`src/rtl/msdap_conv_sched.sv`:
```
// MSDAP convolution scheduler: walks 16 Rj groups of signed-delay coefficients and accumulates one output sample.
// Define MSDAP_SCHED_OVF_EN to add the sticky accumulator-overflow output ovf.
module msdap_conv_sched (
   input  logic        sClk,
   input  logic        reset,
   input  logic        start_calc,
   input  logic        clear,
   input  logic [7:0]  newest_ptr,
   input  logic [8:0]  samples_seen,
   output logic [3:0]  rj_addr,
   input  logic [15:0] rj_data,
   output logic [8:0]  coef_addr,
   input  logic [15:0] coef_data,
   output logic [7:0]  data_addr,
   input  logic [15:0] data_in,
   output logic        busy,
   output logic        out_valid,
   output logic [39:0] y_out
`ifdef MSDAP_SCHED_OVF_EN
   ,
   output logic        ovf
`endif
);

   localparam int unsigned ACC_W  = 40;
   localparam int unsigned SMP_W  = 16;
   localparam int unsigned CNT_W  = 16;
   localparam int unsigned J_W    = 4;
   localparam int unsigned CA_W   = 9;
   localparam int unsigned DA_W   = 8;
   localparam int unsigned K_W    = 8;
   localparam int unsigned EXT_W  = ACC_W - SMP_W - 16;

   typedef enum logic [2:0] {
      IDLE   = 3'd0,
      RJ_RD  = 3'd1,
      RJ_LAT = 3'd2,
      C_RD   = 3'd3,
      D_RD   = 3'd4,
      ACC    = 3'd5,
      SHIFT  = 3'd6,
      DONE   = 3'd7
   } state_t;

   state_t             state_q, state_d;
   logic [ACC_W-1:0]   acc_q, acc_d;
   logic [J_W-1:0]     j_q, j_d;
   logic [CNT_W-1:0]   cnt_q, cnt_d;
   logic [CA_W-1:0]    coef_addr_q, coef_addr_d;
   logic [DA_W-1:0]    data_addr_q, data_addr_d;
   logic               sign_q, sign_d;
   logic [K_W-1:0]     k_q, k_d;
   logic               busy_q, busy_d;
   logic               out_valid_q, out_valid_d;
   logic [ACC_W-1:0]   y_out_q, y_out_d;

   logic [DA_W-1:0]    data_addr_c;
   logic [ACC_W-1:0]   term_c;
   logic [ACC_W-1:0]   sum_c;
   logic [ACC_W-1:0]   dif_c;
   logic               term_use_c;
   logic               unused_coef_bits;

`ifdef MSDAP_SCHED_OVF_EN
   logic               ovf_q, ovf_d;
   logic               ovf_add_c;
   logic               ovf_sub_c;
`endif

   // Delay-line address of x[n-k] and the sample scaled into acc bits 39:16.
   assign data_addr_c = newest_ptr - coef_data[K_W-1:0];
   assign term_c      = {{EXT_W{data_in[SMP_W-1]}}, data_in, 16'h0000};
   assign sum_c       = acc_q + term_c;
   assign dif_c       = acc_q - term_c;
   assign term_use_c  = ({1'b0, k_q} < samples_seen);

   assign unused_coef_bits = ^coef_data[15:9];

`ifdef MSDAP_SCHED_OVF_EN
   assign ovf_add_c = (acc_q[ACC_W-1] == term_c[ACC_W-1]) && (sum_c[ACC_W-1] != acc_q[ACC_W-1]);
   assign ovf_sub_c = (acc_q[ACC_W-1] != term_c[ACC_W-1]) && (dif_c[ACC_W-1] != acc_q[ACC_W-1]);
   assign ovf       = ovf_q;
`endif

   // Data address must be on the bus during D_RD so the sample arrives in ACC.
   assign data_addr = (state_q == D_RD) ? data_addr_c : data_addr_q;
   assign rj_addr   = j_q;
   assign coef_addr = coef_addr_q;
   assign busy      = busy_q;
   assign out_valid = out_valid_q;
   assign y_out     = y_out_q;

   always_comb begin
      state_d     = state_q;
      acc_d       = acc_q;
      j_d         = j_q;
      cnt_d       = cnt_q;
      coef_addr_d = coef_addr_q;
      data_addr_d = data_addr_q;
      sign_d      = sign_q;
      k_d         = k_q;
      out_valid_d = 1'b0;
      y_out_d     = y_out_q;
`ifdef MSDAP_SCHED_OVF_EN
      ovf_d       = ovf_q;
`endif

      if (clear) begin
         state_d = IDLE;
      end else begin
         case (state_q)
            IDLE: begin
               if (start_calc) begin
                  state_d     = RJ_RD;
                  acc_d       = '0;
                  j_d         = '0;
                  coef_addr_d = '0;
`ifdef MSDAP_SCHED_OVF_EN
                  ovf_d       = 1'b0;
`endif
               end
            end
            RJ_RD: begin
               state_d = RJ_LAT;
            end
            RJ_LAT: begin
               cnt_d   = rj_data;
               state_d = (rj_data != CNT_W'(0)) ? C_RD : SHIFT;
            end
            C_RD: begin
               state_d = D_RD;
            end
            D_RD: begin
               data_addr_d = data_addr_c;
               sign_d      = coef_data[8];
               k_d         = coef_data[K_W-1:0];
               state_d     = ACC;
            end
            ACC: begin
               if (term_use_c) begin
                  acc_d = sign_q ? dif_c : sum_c;
`ifdef MSDAP_SCHED_OVF_EN
                  if (sign_q ? ovf_sub_c : ovf_add_c) begin
                     ovf_d = 1'b1;
                  end
`endif
               end
               coef_addr_d = coef_addr_q + CA_W'(1);
               cnt_d       = cnt_q - CNT_W'(1);
               state_d     = (cnt_q != CNT_W'(1)) ? C_RD : SHIFT;
            end
            SHIFT: begin
               acc_d   = {acc_q[ACC_W-1], acc_q[ACC_W-1:1]};
               j_d     = j_q + J_W'(1);
               state_d = (j_q == J_W'(15)) ? DONE : RJ_RD;
            end
            DONE: begin
               y_out_d     = acc_q;
               out_valid_d = 1'b1;
               state_d     = IDLE;
            end
            default: begin
               state_d = IDLE;
            end
         endcase
      end

      busy_d = (state_d != IDLE);
   end

   always_ff @(posedge sClk or posedge reset) begin
      if (reset) begin
         state_q     <= IDLE;
         acc_q       <= '0;
         j_q         <= '0;
         cnt_q       <= '0;
         coef_addr_q <= '0;
         data_addr_q <= '0;
         sign_q      <= 1'b0;
         k_q         <= '0;
         busy_q      <= 1'b0;
         out_valid_q <= 1'b0;
         y_out_q     <= '0;
`ifdef MSDAP_SCHED_OVF_EN
         ovf_q       <= 1'b0;
`endif
      end else begin
         state_q     <= state_d;
         acc_q       <= acc_d;
         j_q         <= j_d;
         cnt_q       <= cnt_d;
         coef_addr_q <= coef_addr_d;
         data_addr_q <= data_addr_d;
         sign_q      <= sign_d;
         k_q         <= k_d;
         busy_q      <= busy_d;
         out_valid_q <= out_valid_d;
         y_out_q     <= y_out_d;
`ifdef MSDAP_SCHED_OVF_EN
         ovf_q       <= ovf_d;
`endif
      end
   end

endmodule

```
`config.mk`:
```
export PLATFORM = asap7
export DESIGN_NAME = msdap_conv_sched
export DESIGN_NICKNAME = d
export VERILOG_FILES = /design/src/rtl/msdap_conv_sched.sv
export SDC_FILE = /design/constraint.sdc
export NUM_CORES = 1
export LEC_CHECK = 0
export ABC_AREA = 1
export BUFFER_PORTS_ARGS = -buffer_cell BUFx2_ASAP7_75t_R
export CAP_MARGIN = 0
export CORE_MARGIN = 1.5
export CORE_UTILIZATION = 64
export CORNER = WC
export DETAILED_ROUTE_END_ITERATION = 10
export GPL_ROUTABILITY_DRIVEN = 1
export PLACE_DENSITY = 0.94
export SLEW_MARGIN = 20
export SYNTH_ARGS = -nofsm -noshare
export SYNTH_HDL_FRONTEND = slang
export SYNTH_SLANG_ARGS = --single-unit
export TNS_END_PERCENT = 5
```
`constraint.sdc`:
```
# times in ps, capacitances in fF
create_clock -name sClk -period 1296 [get_ports sClk]
set_input_delay 129.6 -clock sClk [delete_from_list [all_inputs] [get_ports sClk]]
set_output_delay 129.6 -clock sClk [all_outputs]
set_load 2 [all_outputs]
```
Word level (Yosys, flattened, before mapping)
Index checks and enable logic that the tools add are counted.
Cells by class
  $lt $le $gt $ge: 1
  add/sub/neg operators: 6
  muxes and demuxes: 18
  bitwise operators: 2
  equal/unequal tests: 11
  reductions and logical operators: 14
Operators by type and width (count)
  40-bit 2-to-1 mux: 3
  40-bit one-hot mux with 3 select lines: 1
  40-bit adder: 1
  40-bit subtractor: 1
  16-bit one-hot mux with 2 select lines: 1
  3-bit one-hot mux with 8 select lines: 1
  9-bit one-hot mux with 2 select lines: 1
  16-bit by 1-bit != test with 1-bit output (second input constant): 1
  16-bit nonzero test: 1
  16-bit by 1-bit subtractor with 16-bit output (second input constant): 1
  3-bit 2-to-1 mux: 5
  3-bit == test (second input constant): 4
  9-bit by 1-bit adder with 9-bit output (second input constant): 1
  8-bit by 9-bit < comparator with 1-bit output: 1
  9-bit 2-to-1 mux: 1
  8-bit 2-to-1 mux: 1
  4-bit one-hot mux with 2 select lines: 1
  8-bit subtractor: 1
  3-bit by 2-bit == test with 1-bit output (second input constant): 2
  2-bit AND reduction: 3
  3-bit AND reduction: 2
  2-bit nonzero test: 3
  3-bit nonzero test: 2
  5-bit AND reduction: 1
  other kinds (9): 12
Word-level totals
  word-level logic and storage cells: 64
  input bits: 69
  register bits after elaboration: 131
  output and inout bits: 63

Longest topological paths before layout
Gate-level depths: netlist (run 1).
  word-level depth: 5
  mapped depth: 17
  depth with buffers taken out: 17

Worst setup path after synthesis (run 1)
Ideal clock, no wire load.
  kind: input-to-output
  from: input coef_data[0]
  to: output data_addr[7]
  slack: 516.0 ps
  cell stages on the path: 16
  data required time: 1166.4 ps
  data arrival time: 650.4 ps
  cell sequence: INVx1 NOR2x1 FAx1 INVx1 FAx1 INVx1 FAx1 INVx1 FAx1 INVx1 FAx1 FAx1 XOR2x2 XNOR2x2 OR3x1 OAI21x1
Between the ends
  word-level cells in the longest chain between the ends: 2
Ends and longest elaborated chain
  from (decl): RTL line 13  | input logic [15:0] coef_data,
  8-bit subtractor: RTL line 71  | assign data_addr_c = newest_ptr - coef_data[K_W-1:0];
  8-bit 2-to-1 mux
  to (decl): RTL line 14  | output logic [7:0] data_addr,
Every way passes these cells.

Final worst setup path (run 1)
Same ends and word-level chain as after synthesis.

==> impl_metrics.toml, run 1 <==
[final_layout]
num-fill-cells = 1023
areaGrowthSynthToFinish_pct = 15.3
combined_area_of_the_multi_input_logic_cells_um2 = 77.5
most_used_cells_in_the_layout_excluding_fill_and_tap_cells = "INVx1 (188), NOR2x1 (154), BUFx2 (132)"
layout-drive-gt1-share_pct = 20.6
final-seq-area_um2 = 49.7
nNetsFinal = 1416
layout_commonest_cell = "INVx1"
num_antenna_cells = 0

[logic_synthesis]
synth_largest_area_cell = "DFFASRHQNx1"
syn_avg_cell_area_um2 = 0.127
yosysWarningCount = 1
synth-main-ff-cell = "DFFASRHQNx1"
async_flop_share_pct = 100
synth_cell_type_count = 38
netlist_top_cells_area = "DFFASRHQNx1 (36%), NOR2x1 (9.7%), AO21x1 (7.6%)"
postSynthRegisterBits = 131
synth-seq-area-share_pct = 35.6
synth.top_cell.area_share_pct = 35.6
syn-instance-count = 1101
synth.cell_area_um2 = 140

[clock_network]
cts_hold_buf = 0
cts_post_setup_buffers_inserted = 0
clock_pin_slew_on_the_worst_setup_and_hold_paths_ps = 24
number_of_clock_buffers_inserted_by_tritoncts = 17
cts-root-to-sink-buffers = 2
root_buffer = "BUFx4"
post_cts_resize_count = 0
clkSinkCount = 131
clk-insertion-delay-late_ps = 125
cts-htree-levels = 4
cts_tree = "built"

[sta]
final.setup_skew_ps = 9.01
clock.fmax_mhz = 1140
setup_repair_after_global_routing_missed_its_margin = "no"
fin_setup_tns_ps = 0
worstMarginPinSlew_ps = 247
layout_setup_ws_ps = 417
relSlewSlack_pct = 22.9
timing.final.setup_violations = 0
fin_crit_sh_pct = 67.8
final_hold_viol_count = 0
finalMaxSlewViolations = 0
whs_ps = 35.9
time_the_final_worst_path_needs_with_i_o_delays_and_setup_ps = 879

[floorplan]
floorplan.initialDensity_pct = 64.9
die_height_um = 17.8
rows = 54
design.core.area_um2 = 215
die_area_um2 = 316
die_w_um = 17.8
ioPinCount = 132

[drt]
first_iter_violations = 264
via_density_per_instance = 6.95
route.final.wire_length_um = 2760
detail_route.drc_violations = 0
wl_per_cell_um = 1.89
route.antenna.remaining_nets = 0
dr_total_vias = 10154
wl_m2_um = 946
detailedRoute.firstPassIterationCount = 4
detailroute.wirelength.m4_um = 282
dr_wl_m3_um = 1440

[setup_path]
worst_setup_path_start_kind = "input pin"
critPathMaxFanout = 3
worstPathRequired_ps = 1166
timing.critical_path.to_type = "primary output"
r2r.worst_path.cells = 13
setup.reg_to_reg.worst_slack_ps = 428
worst_r2r_endpoint = "acc_q[22]"
worst_ep_arrival_time_ps = 749
crit-reg2reg-launch = "state_q[1]"
crit_type = "input pin to primary output"

[pwr]
reported_leakage_power_uw = 1.55
p_sw_share_pct = 43.0
combinationalPowerShare_pct = 47.2
share_of_total_power_in_the_clock_network_pct = 22.8
powerDensity_nw_per_um2 = 2480
peakVddDrop_mv = 1.12
power_spent_charging_and_discharging_nets_uw = 172
seqPwrFrac_pct = 29.9
p_int_uw = 226

[min_path]
timing.hold.worst.class = "input pin to flip-flop"
holdPathStages = 2
holdPathEnd = "k_q[6]"
timing.hold.worst.start = "coef_data[6]"

[place]
place.gp.congestion = 0.559
dpl.hpwl_um = 2090
dpl_worst_slack_ps = 416
io_buffers = 124

[global_route]
globalRouteOverflowTotal = 0
first_global_vias = 9479
grt_start_max_net_pins = 78
globalRouteTotalUtil_pct = 10.6
grt_pass1_wl_um = 4540

[job]
drv_cap = 0

[status]
status = "finished clean"
==> power by group through the flow <==
stage                     registers, uW  logic (uW)  clock network [uW]
after floorplan                     119         163                   0
after global placement              121         183                   0
after detailed placement            121         186                   0
after CTS                           120         188                91.8
after global routing                121         198                95.4
final                               120         189                91.2
==> synth_stat cells, drive strengths merged (6+ instances only) <==
| cell type | number |
|---|---|
| BUF | 46 |
| OR2 | 7 |
| NAND2 | 88 |
| INV | 197 |
| OA21 | 10 |
| DFFASRHQN | 131 |
| NOR2 | 165 |
| OAI21 | 74 |
| OR3 | 6 |
| AO32 | 12 |
| AND2 | 27 |
| AND3 | 25 |
| AO21 | 121 |
| NAND3 | 14 |
| AO22 | 27 |
| XOR2 | 25 |
| AOI21 | 69 |
| FA | 7 |
| AOI211 | 19 |
==> stage by stage <==
| step | instance area (um2) | utilization, % | power, uW | instances |
|---|---|---|---|---|
| floorplan | 145 | - | 283 | 1231 |
| global placement | 155 | 71.9 | 303 | 1425 |
| detailed placement | 155 | 72.0 | 307 | 1427 |
| CTS | 160 | 74.5 | 399 | 1459 |
| global route | 161 | 74.8 | 414 | 1461 |
| finish | 161 | 74.8 | 400 | 1461 |
==> layer usage <==
layer,vias up,track usage [%],part of all wire [%]
M4,101,2.60,10
M3,635,22.4,52
M5,2,2.78,3.3
M1,3895,-,-
M7,-,0,0
M6,2,0,0
M2,5519,23.9,34
==> state kept, by name, summed over array words and instances, names as in the netlist, 3 cells and up <==
register,flops
state_q,3
cnt_q,16
rj_addr,4
data_addr_q,8
k_q,8
acc_q,40
coef_addr,9
y_out,40
==> worst max-delay path, stage by stage <==
cell and delay (ps):
BUFx2 28, INVx1 17, NOR2x1 20, FAx1 36
INVx1 28, FAx1 35, INVx1 27, FAx1 33
INVx1 27, FAx1 34, INVx1 27, FAx1 45
FAx1 43, XOR2x2 60, XNOR2x2 53, OR3x1 46
OAI21x1 17, BUFx2 44
==> worst max-delay path by stage <==
stage	startpoint	endpoint	cells past startpoint
CTS	coef_data[0]	data_addr[7]	18
global placement	coef_data[0]	data_addr[7]	18
global route	coef_data[0]	data_addr[7]	18
detailed placement	coef_data[0]	data_addr[7]	18
finish	coef_data[0]	data_addr[7]	18
floorplan	coef_data[0]	data_addr[7]	16
==> cell families after synthesis <==
family                     Yosys count  share of synthesized area [%]
AOI/OAI and AO/OA                  342                           27.3
xor gates and xnor gates            30                           3.45
adders and majority gates           11                           1.40
buffers and inverters              243                           8.86
DFF                                131                           35.6
other                                1                         0.0313
and+or+nand+nor                    343                           23.4
==> area by class of cell <==
class	count	share of cell area [%]
multi-input cells	726	48.2
flip-flops and latches	131	30.9
repair buffers	136	6.62
inverters	197	5.46
tie cells	131	3.56
clock buffers	20	2.23
well taps	108	1.96
clock inverters	12	1.14
Note: power is estimated with default switching activity, not from simulation.
==> run 2, diff against run 1 <==
CORE_UTILIZATION = 60   (was 64)
PLACE_DENSITY = 0.89   (was 0.94)
clock period = 813 ps   (was 1296 ps; I/O delays follow)
==> impl_metrics.toml, run 2 (synthesized netlist as in run 1, its figures left out) <==
[global_route]
first_global_vias = 9513
grt.m2_usage_pct = 22.9
grt_util_m4_pct = 2.65
grt.busiest_layer = "M2"
gr-usage-m3_pct = 20.8
globalRouteTotalUtil_pct = 10.0
globalRouteOverflowTotal = 0
grt_start_max_net_pins = 75
grt_pass1_wl_um = 4560

[sta]
time_the_final_worst_path_needs_with_i_o_delays_and_setup_ps = 781
layout_setup_ws_ps = 31.8
final_hold_viol_count = 0
timing.final.setup_violations = 0
worstMarginPinSlew_ps = 237
final.setup_skew_ps = 9.52
clock.fmax_mhz = 1280
fin_crit_sh_pct = 96.1
finalMaxSlewViolations = 0
fin_setup_tns_ps = 0
relSlewSlack_pct = 25.9

[pwr]
peakVddDrop_mv = 1.45
powerDensity_nw_per_um2 = 3950
reported_leakage_power_uw = 1.59

[floorplan]
rows = 56
die_height_um = 18.2
floorplan.initialDensity_pct = 60.6
die_area_um2 = 333
ioPinCount = 132
die_w_um = 18.2
design.core.area_um2 = 230

[clock_network]
clkSinkCount = 131
cts_tree = "built"
number_of_clock_buffers_inserted_by_tritoncts = 17
clk-insertion-delay-late_ps = 127
clock_pin_slew_on_the_worst_setup_and_hold_paths_ps = 24
cts-htree-levels = 4
cts-root-to-sink-buffers = 2
cts_post_setup_buffers_inserted = 0
root_buffer = "BUFx4"

[setup_path]
critPathSlowestCell = "XOR2x2"
worst_ep_arrival_time_ps = 700
maximum_single_stage_delay_on_the_critical_path_ps = 59
worst_path_most_repeated_cell = "FAx1"
worst_setup_path_start_kind = "input pin"
worstPathCellList = "BUFx2 > NOR2x2 > FAx1 > INVx1 > FAx1 > INVx1 > FAx1 > INVx1 > FAx1 > INVx1 > FAx1 > FAx1 > XOR2x2 > XNOR2x2 > OR3x1 > OAI21x1 > BUFx3"
crit_type = "input pin to primary output"
setup.reg_to_reg.worst_slack_ps = 106
worstPathRequired_ps = 732
critPathMaxFanout = 2
timing.critical_path.to_type = "primary output"

[final_layout]
areaGrowthSynthToFinish_pct = 17.5
most_used_cells_in_the_layout_excluding_fill_and_tap_cells = "INVx1 (187), NOR2x1 (153), BUFx2 (142)"
nNetsFinal = 1431
num_antenna_cells = 0
layout_commonest_cell = "INVx1"
layout-drive-gt1-share_pct = 21.6
final_design_area_no_fill_um2 = 164
num-fill-cells = 1130

[status]
status = "finished clean"

[place]
io_buffers = 124
dpl.hpwl_um = 2070
dpl_worst_slack_ps = 30.9
place.gp.congestion = 0.567
placed_cell_area_um2 = 155

[drt]
via_density_per_instance = 6.89
first_iter_violations = 169
detail_route.drc_violations = 0
route.final.wire_length_um = 2750
route.antenna.remaining_nets = 0
wl_per_cell_um = 1.86
detailedRoute.firstPassIterationCount = 6
dr_total_vias = 10192

[job]
drv_cap = 0

[min_path]
timing.hold.worst.class = "input pin to flip-flop"
run 2: cell count changes in the layout (fill, tap and decap cells not counted), moves of 2 or more:
cell | previous run | this run
INVx8 | 0 | 3
BUFx5 | 3 | 1
CKINVDCx6p67 | 1 | 3
BUFx3 | 0 | 2
CKINVDCx5p33 | 2 | 4
CKINVDCx8 | 0 | 2
INVx6 | 2 | 0
INVx5 | 2 | 0
BUFx2 | 132 | 142
run 2: path summary, 6_finish.rpt:
path	from	end	cells after the start
setup / recovery	newest_ptr[0]	data_addr[7]	17
hold / removal	coef_data[8]	sign_q	3
setup reg to reg	state_q[0]	acc_q[35]	12
hold reg to reg	cnt_q[9]	cnt_q[9]	1
max in group asynchronous	reset	acc_q[22]	6
min in group asynchronous	reset	y_out[10]	3
run 2: power by group:
group | internal (uW) | switching, uW
logic | 119 | 179
registers | 164 | 26.5
clock network | 79.6 | 78.2
run 2: metrics by stage:
stage	total power, uW	util, %	hold slack [ps]	instances
after global routing	672	71.2	3.08	1480
after detailed placement	488	67.4	83.0	1433
final	649	71.2	9.27	1480
after CTS	647	70.8	2.86	1477
after global placement	483	67.2	82.2	1431
after floorplan	450	-	78.3	1231
run 2: layer usage:
metal / up-vias / part of all wire [%] / wire length (um)
M6: 0 / 0 / 0
M2: 5535 / 36 / 993
M7: - / 0 / 0
M4: 89 / 10 / 281
M1: 3925 / - / -
M3: 643 / 51 / 1400
M5: 0 / 2.8 / 76
run 2: final cells by class:
type	count	area, um2	share of cell area (%)
Sequential cell	131	49.7	30.3
Inverter	197	8.84	5.39
Clock buffer	17	3.37	2.05
Tap cell	112	3.27	1.99
Timing Repair Buffer	151	12.0	7.29
Tie cell	131	5.73	3.49
Multi-Input combinational cell	726	77.5	47.3
Clock inverter	15	3.66	2.23
run 2: critical path, delay by kind of cell:
kind                       cells  cell delay [ps]
xor gates and xnor gates       2              112
adders and majority gates      6              233
AOI/OAI and AO/OA              1               18
and+or+nand+nor                2               71
buffers and inverters          6              182
run 2: repair_timing:
action	CTS	global route
gates resized for setup	0	9
hold buffers	12	2
endpoints found under the setup margin	0	1
endpoints found under the hold margin	12	5
==> run 3, diff against run 2 <==
SETUP_SLACK_MARGIN = 40.0   (was default)
==> impl_metrics.toml, run 3 (synthesized netlist as in run 1, its figures left out) <==
[floorplan]
floorplan.initialDensity_pct = 60.6
die_height_um = 18.2
ioPinCount = 132
die_w_um = 18.2
die_area_um2 = 333
design.core.area_um2 = 230
rows = 56

[min_path]
timing.hold.worst.start = "coef_data[2]"
holdPathStages = 3
holdPathEnd = "k_q[2]"
timing.hold.worst.class = "input pin to flip-flop"

[setup_path]
critPathSlowestCell = "XOR2x2"
worst_ep_arrival_time_ps = 677
timing.critical_path.to_type = "primary output"
maximum_single_stage_delay_on_the_critical_path_ps = 61
setup.reg_to_reg.worst_slack_ps = 105
worst_path_most_repeated_cell = "FAx1"
r2r.worst_path.cells = 12
worstPathCellList = "BUFx12f > INVx5 > NOR2x2 > FAx1 > INVx1 > FAx1 > INVx1 > FAx1 > INVx1 > FAx1 > INVx1 > FAx1 > FAx1 > XOR2x2 > XNOR2x2 > OR3x1 > OAI21x1 > BUFx3"
crit_type = "input pin to primary output"
crit-reg2reg-launch = "state_q[0]"
worst_setup_path_start_kind = "input pin"
worst_r2r_endpoint = "acc_q[35]"
critPathMaxFanout = 2
worstPathRequired_ps = 732

[sta]
fin_crit_sh_pct = 93.3
time_the_final_worst_path_needs_with_i_o_delays_and_setup_ps = 758
whs_ps = 9.12
final_hold_viol_count = 0
timing.final.setup_violations = 0
fin_setup_tns_ps = 0
clock.fmax_mhz = 1320
setup_repair_after_global_routing_missed_its_margin = "yes"
relSlewSlack_pct = 27.3
finalMaxSlewViolations = 0
final.setup_skew_ps = 9.52
layout_setup_ws_ps = 54.7
worstMarginPinSlew_ps = 233

[drt]
route.antenna.remaining_nets = 0
dr_total_vias = 10249
detailedRoute.firstPassIterationCount = 6
via_density_per_instance = 6.93
wl_per_cell_um = 1.86
first_iter_violations = 211
detail_route.drc_violations = 0
route.final.wire_length_um = 2760

[clock_network]
clock_pin_slew_on_the_worst_setup_and_hold_paths_ps = 27
clk-insertion-delay-late_ps = 127
cts-htree-levels = 4
cts-root-to-sink-buffers = 2
number_of_clock_buffers_inserted_by_tritoncts = 17
cts_tree = "built"
root_buffer = "BUFx4"
clkSinkCount = 131

[final_layout]
num_antenna_cells = 0
final_util_pct = 71.2
final_design_area_no_fill_um2 = 164
most_used_cells_in_the_layout_excluding_fill_and_tap_cells = "INVx1 (187), NOR2x1 (153), BUFx2 (141)"
areaGrowthSynthToFinish_pct = 17.6
layout-drive-gt1-share_pct = 21.6
layout_commonest_cell = "INVx1"
nNetsFinal = 1431

[place]
place.gp.congestion = 0.567
dpl.hpwl_um = 2070
placed_cell_area_um2 = 155
dpl_worst_slack_ps = 30.9
io_buffers = 124

[global_route]
grt_start_max_net_pins = 75
grt_pass1_wl_um = 4570
globalRouteTotalUtil_pct = 10.0
first_global_vias = 9538
globalRouteOverflowTotal = 0

[pwr]
combinationalPowerShare_pct = 46.2
seqPwrFrac_pct = 29.4
power_spent_charging_and_discharging_nets_uw = 284
share_of_total_power_in_the_clock_network_pct = 24.3
p_sw_share_pct = 43.8
reported_leakage_power_uw = 1.59
peakVddDrop_mv = 1.44
p_int_uw = 363
powerDensity_nw_per_um2 = 3950

[status]
status = "finished clean"

[job]
drv_cap = 0
[run 3: cell count changes in the layout (fill, tap and decap cells not counted)]
cell,previous run,this run
BUFx2,142,141
BUFx3,2,3
INVx4,4,3
INVx5,0,1
[run 3: cell type report]
cell class / count / area, um2
Tap cell: 112 / 3.27
Inverter: 197 / 8.85
Multi-Input combinational cell: 726 / 77.5
Clock buffer: 17 / 3.37
Clock inverter: 15 / 3.66
Tie cell: 131 / 5.73
Timing Repair Buffer: 151 / 12.0
Sequential cell: 131 / 49.7
Fill cell: 1129 / 66.2
[run 3: power by group through the flow]
stage	clock, uW	combinational (uW)	sequential, uW
2_1_floorplan	0	260	190
3_3_place_gp	0	290	193
3_5_place_dp	0	294	193
4_1_cts	158	298	191
5_1_grt	164	315	193
6_report	158	300	191
[run 3: worst max path at each step]
| stage | startpoint | to | cells after the start |
|---|---|---|---|
| 6_report | coef_data[0] | data_addr[7] | 18 |
| 5_1_grt | coef_data[0] | data_addr[7] | 18 |
| 4_1_cts | coef_data[0] | data_addr[7] | 18 |
| 3_5_place_dp | coef_data[0] | data_addr[7] | 18 |
| 3_3_place_gp | coef_data[0] | data_addr[7] | 18 |
| 2_1_floorplan | reset | acc_q[0] | 1 |
[run 3: per-layer routing]
layer	track usage (%)	vias up	routed length, um	part of all wire [%]
M6	0	0	0	0
M1	-	3925	-	-
M4	2.65	101	286	10
M5	2.45	0	80	2.9
M2	22.8	5565	987	36
M3	20.9	658	1400	51
M7	0	-	0	0
[run 3: critical path: cells and delay by family]
| family | cells | cell delay, ps |
|---|---|---|
| AOI/OAI and AO/OA | 1 | 18 |
| adders and majority gates | 6 | 222 |
| xor gates and xnor gates | 2 | 115 |
| buffers and inverters | 7 | 176 |
| and+or+nand+nor | 2 | 62 |
[run 3: stage by stage]
stage	power, uW	cells
6_report	649	1480
5_1_grt	672	1480
4_1_cts	647	1477
3_5_place_dp	488	1433
3_3_place_gp	483	1431
2_1_floorplan	450	1231
[run 3: repair_timing]
| item | 4_1_cts | 5_1_grt |
|---|---|---|
| pin swaps | 10 | 9 |
| gates resized for setup | 11 | 0 |
| hold buffers | 11 | 1 |
| setup endpoints to repair | 1 | 1 |
| setup buffers | 1 | 0 |
| hold endpoints to repair | 11 | 4 |
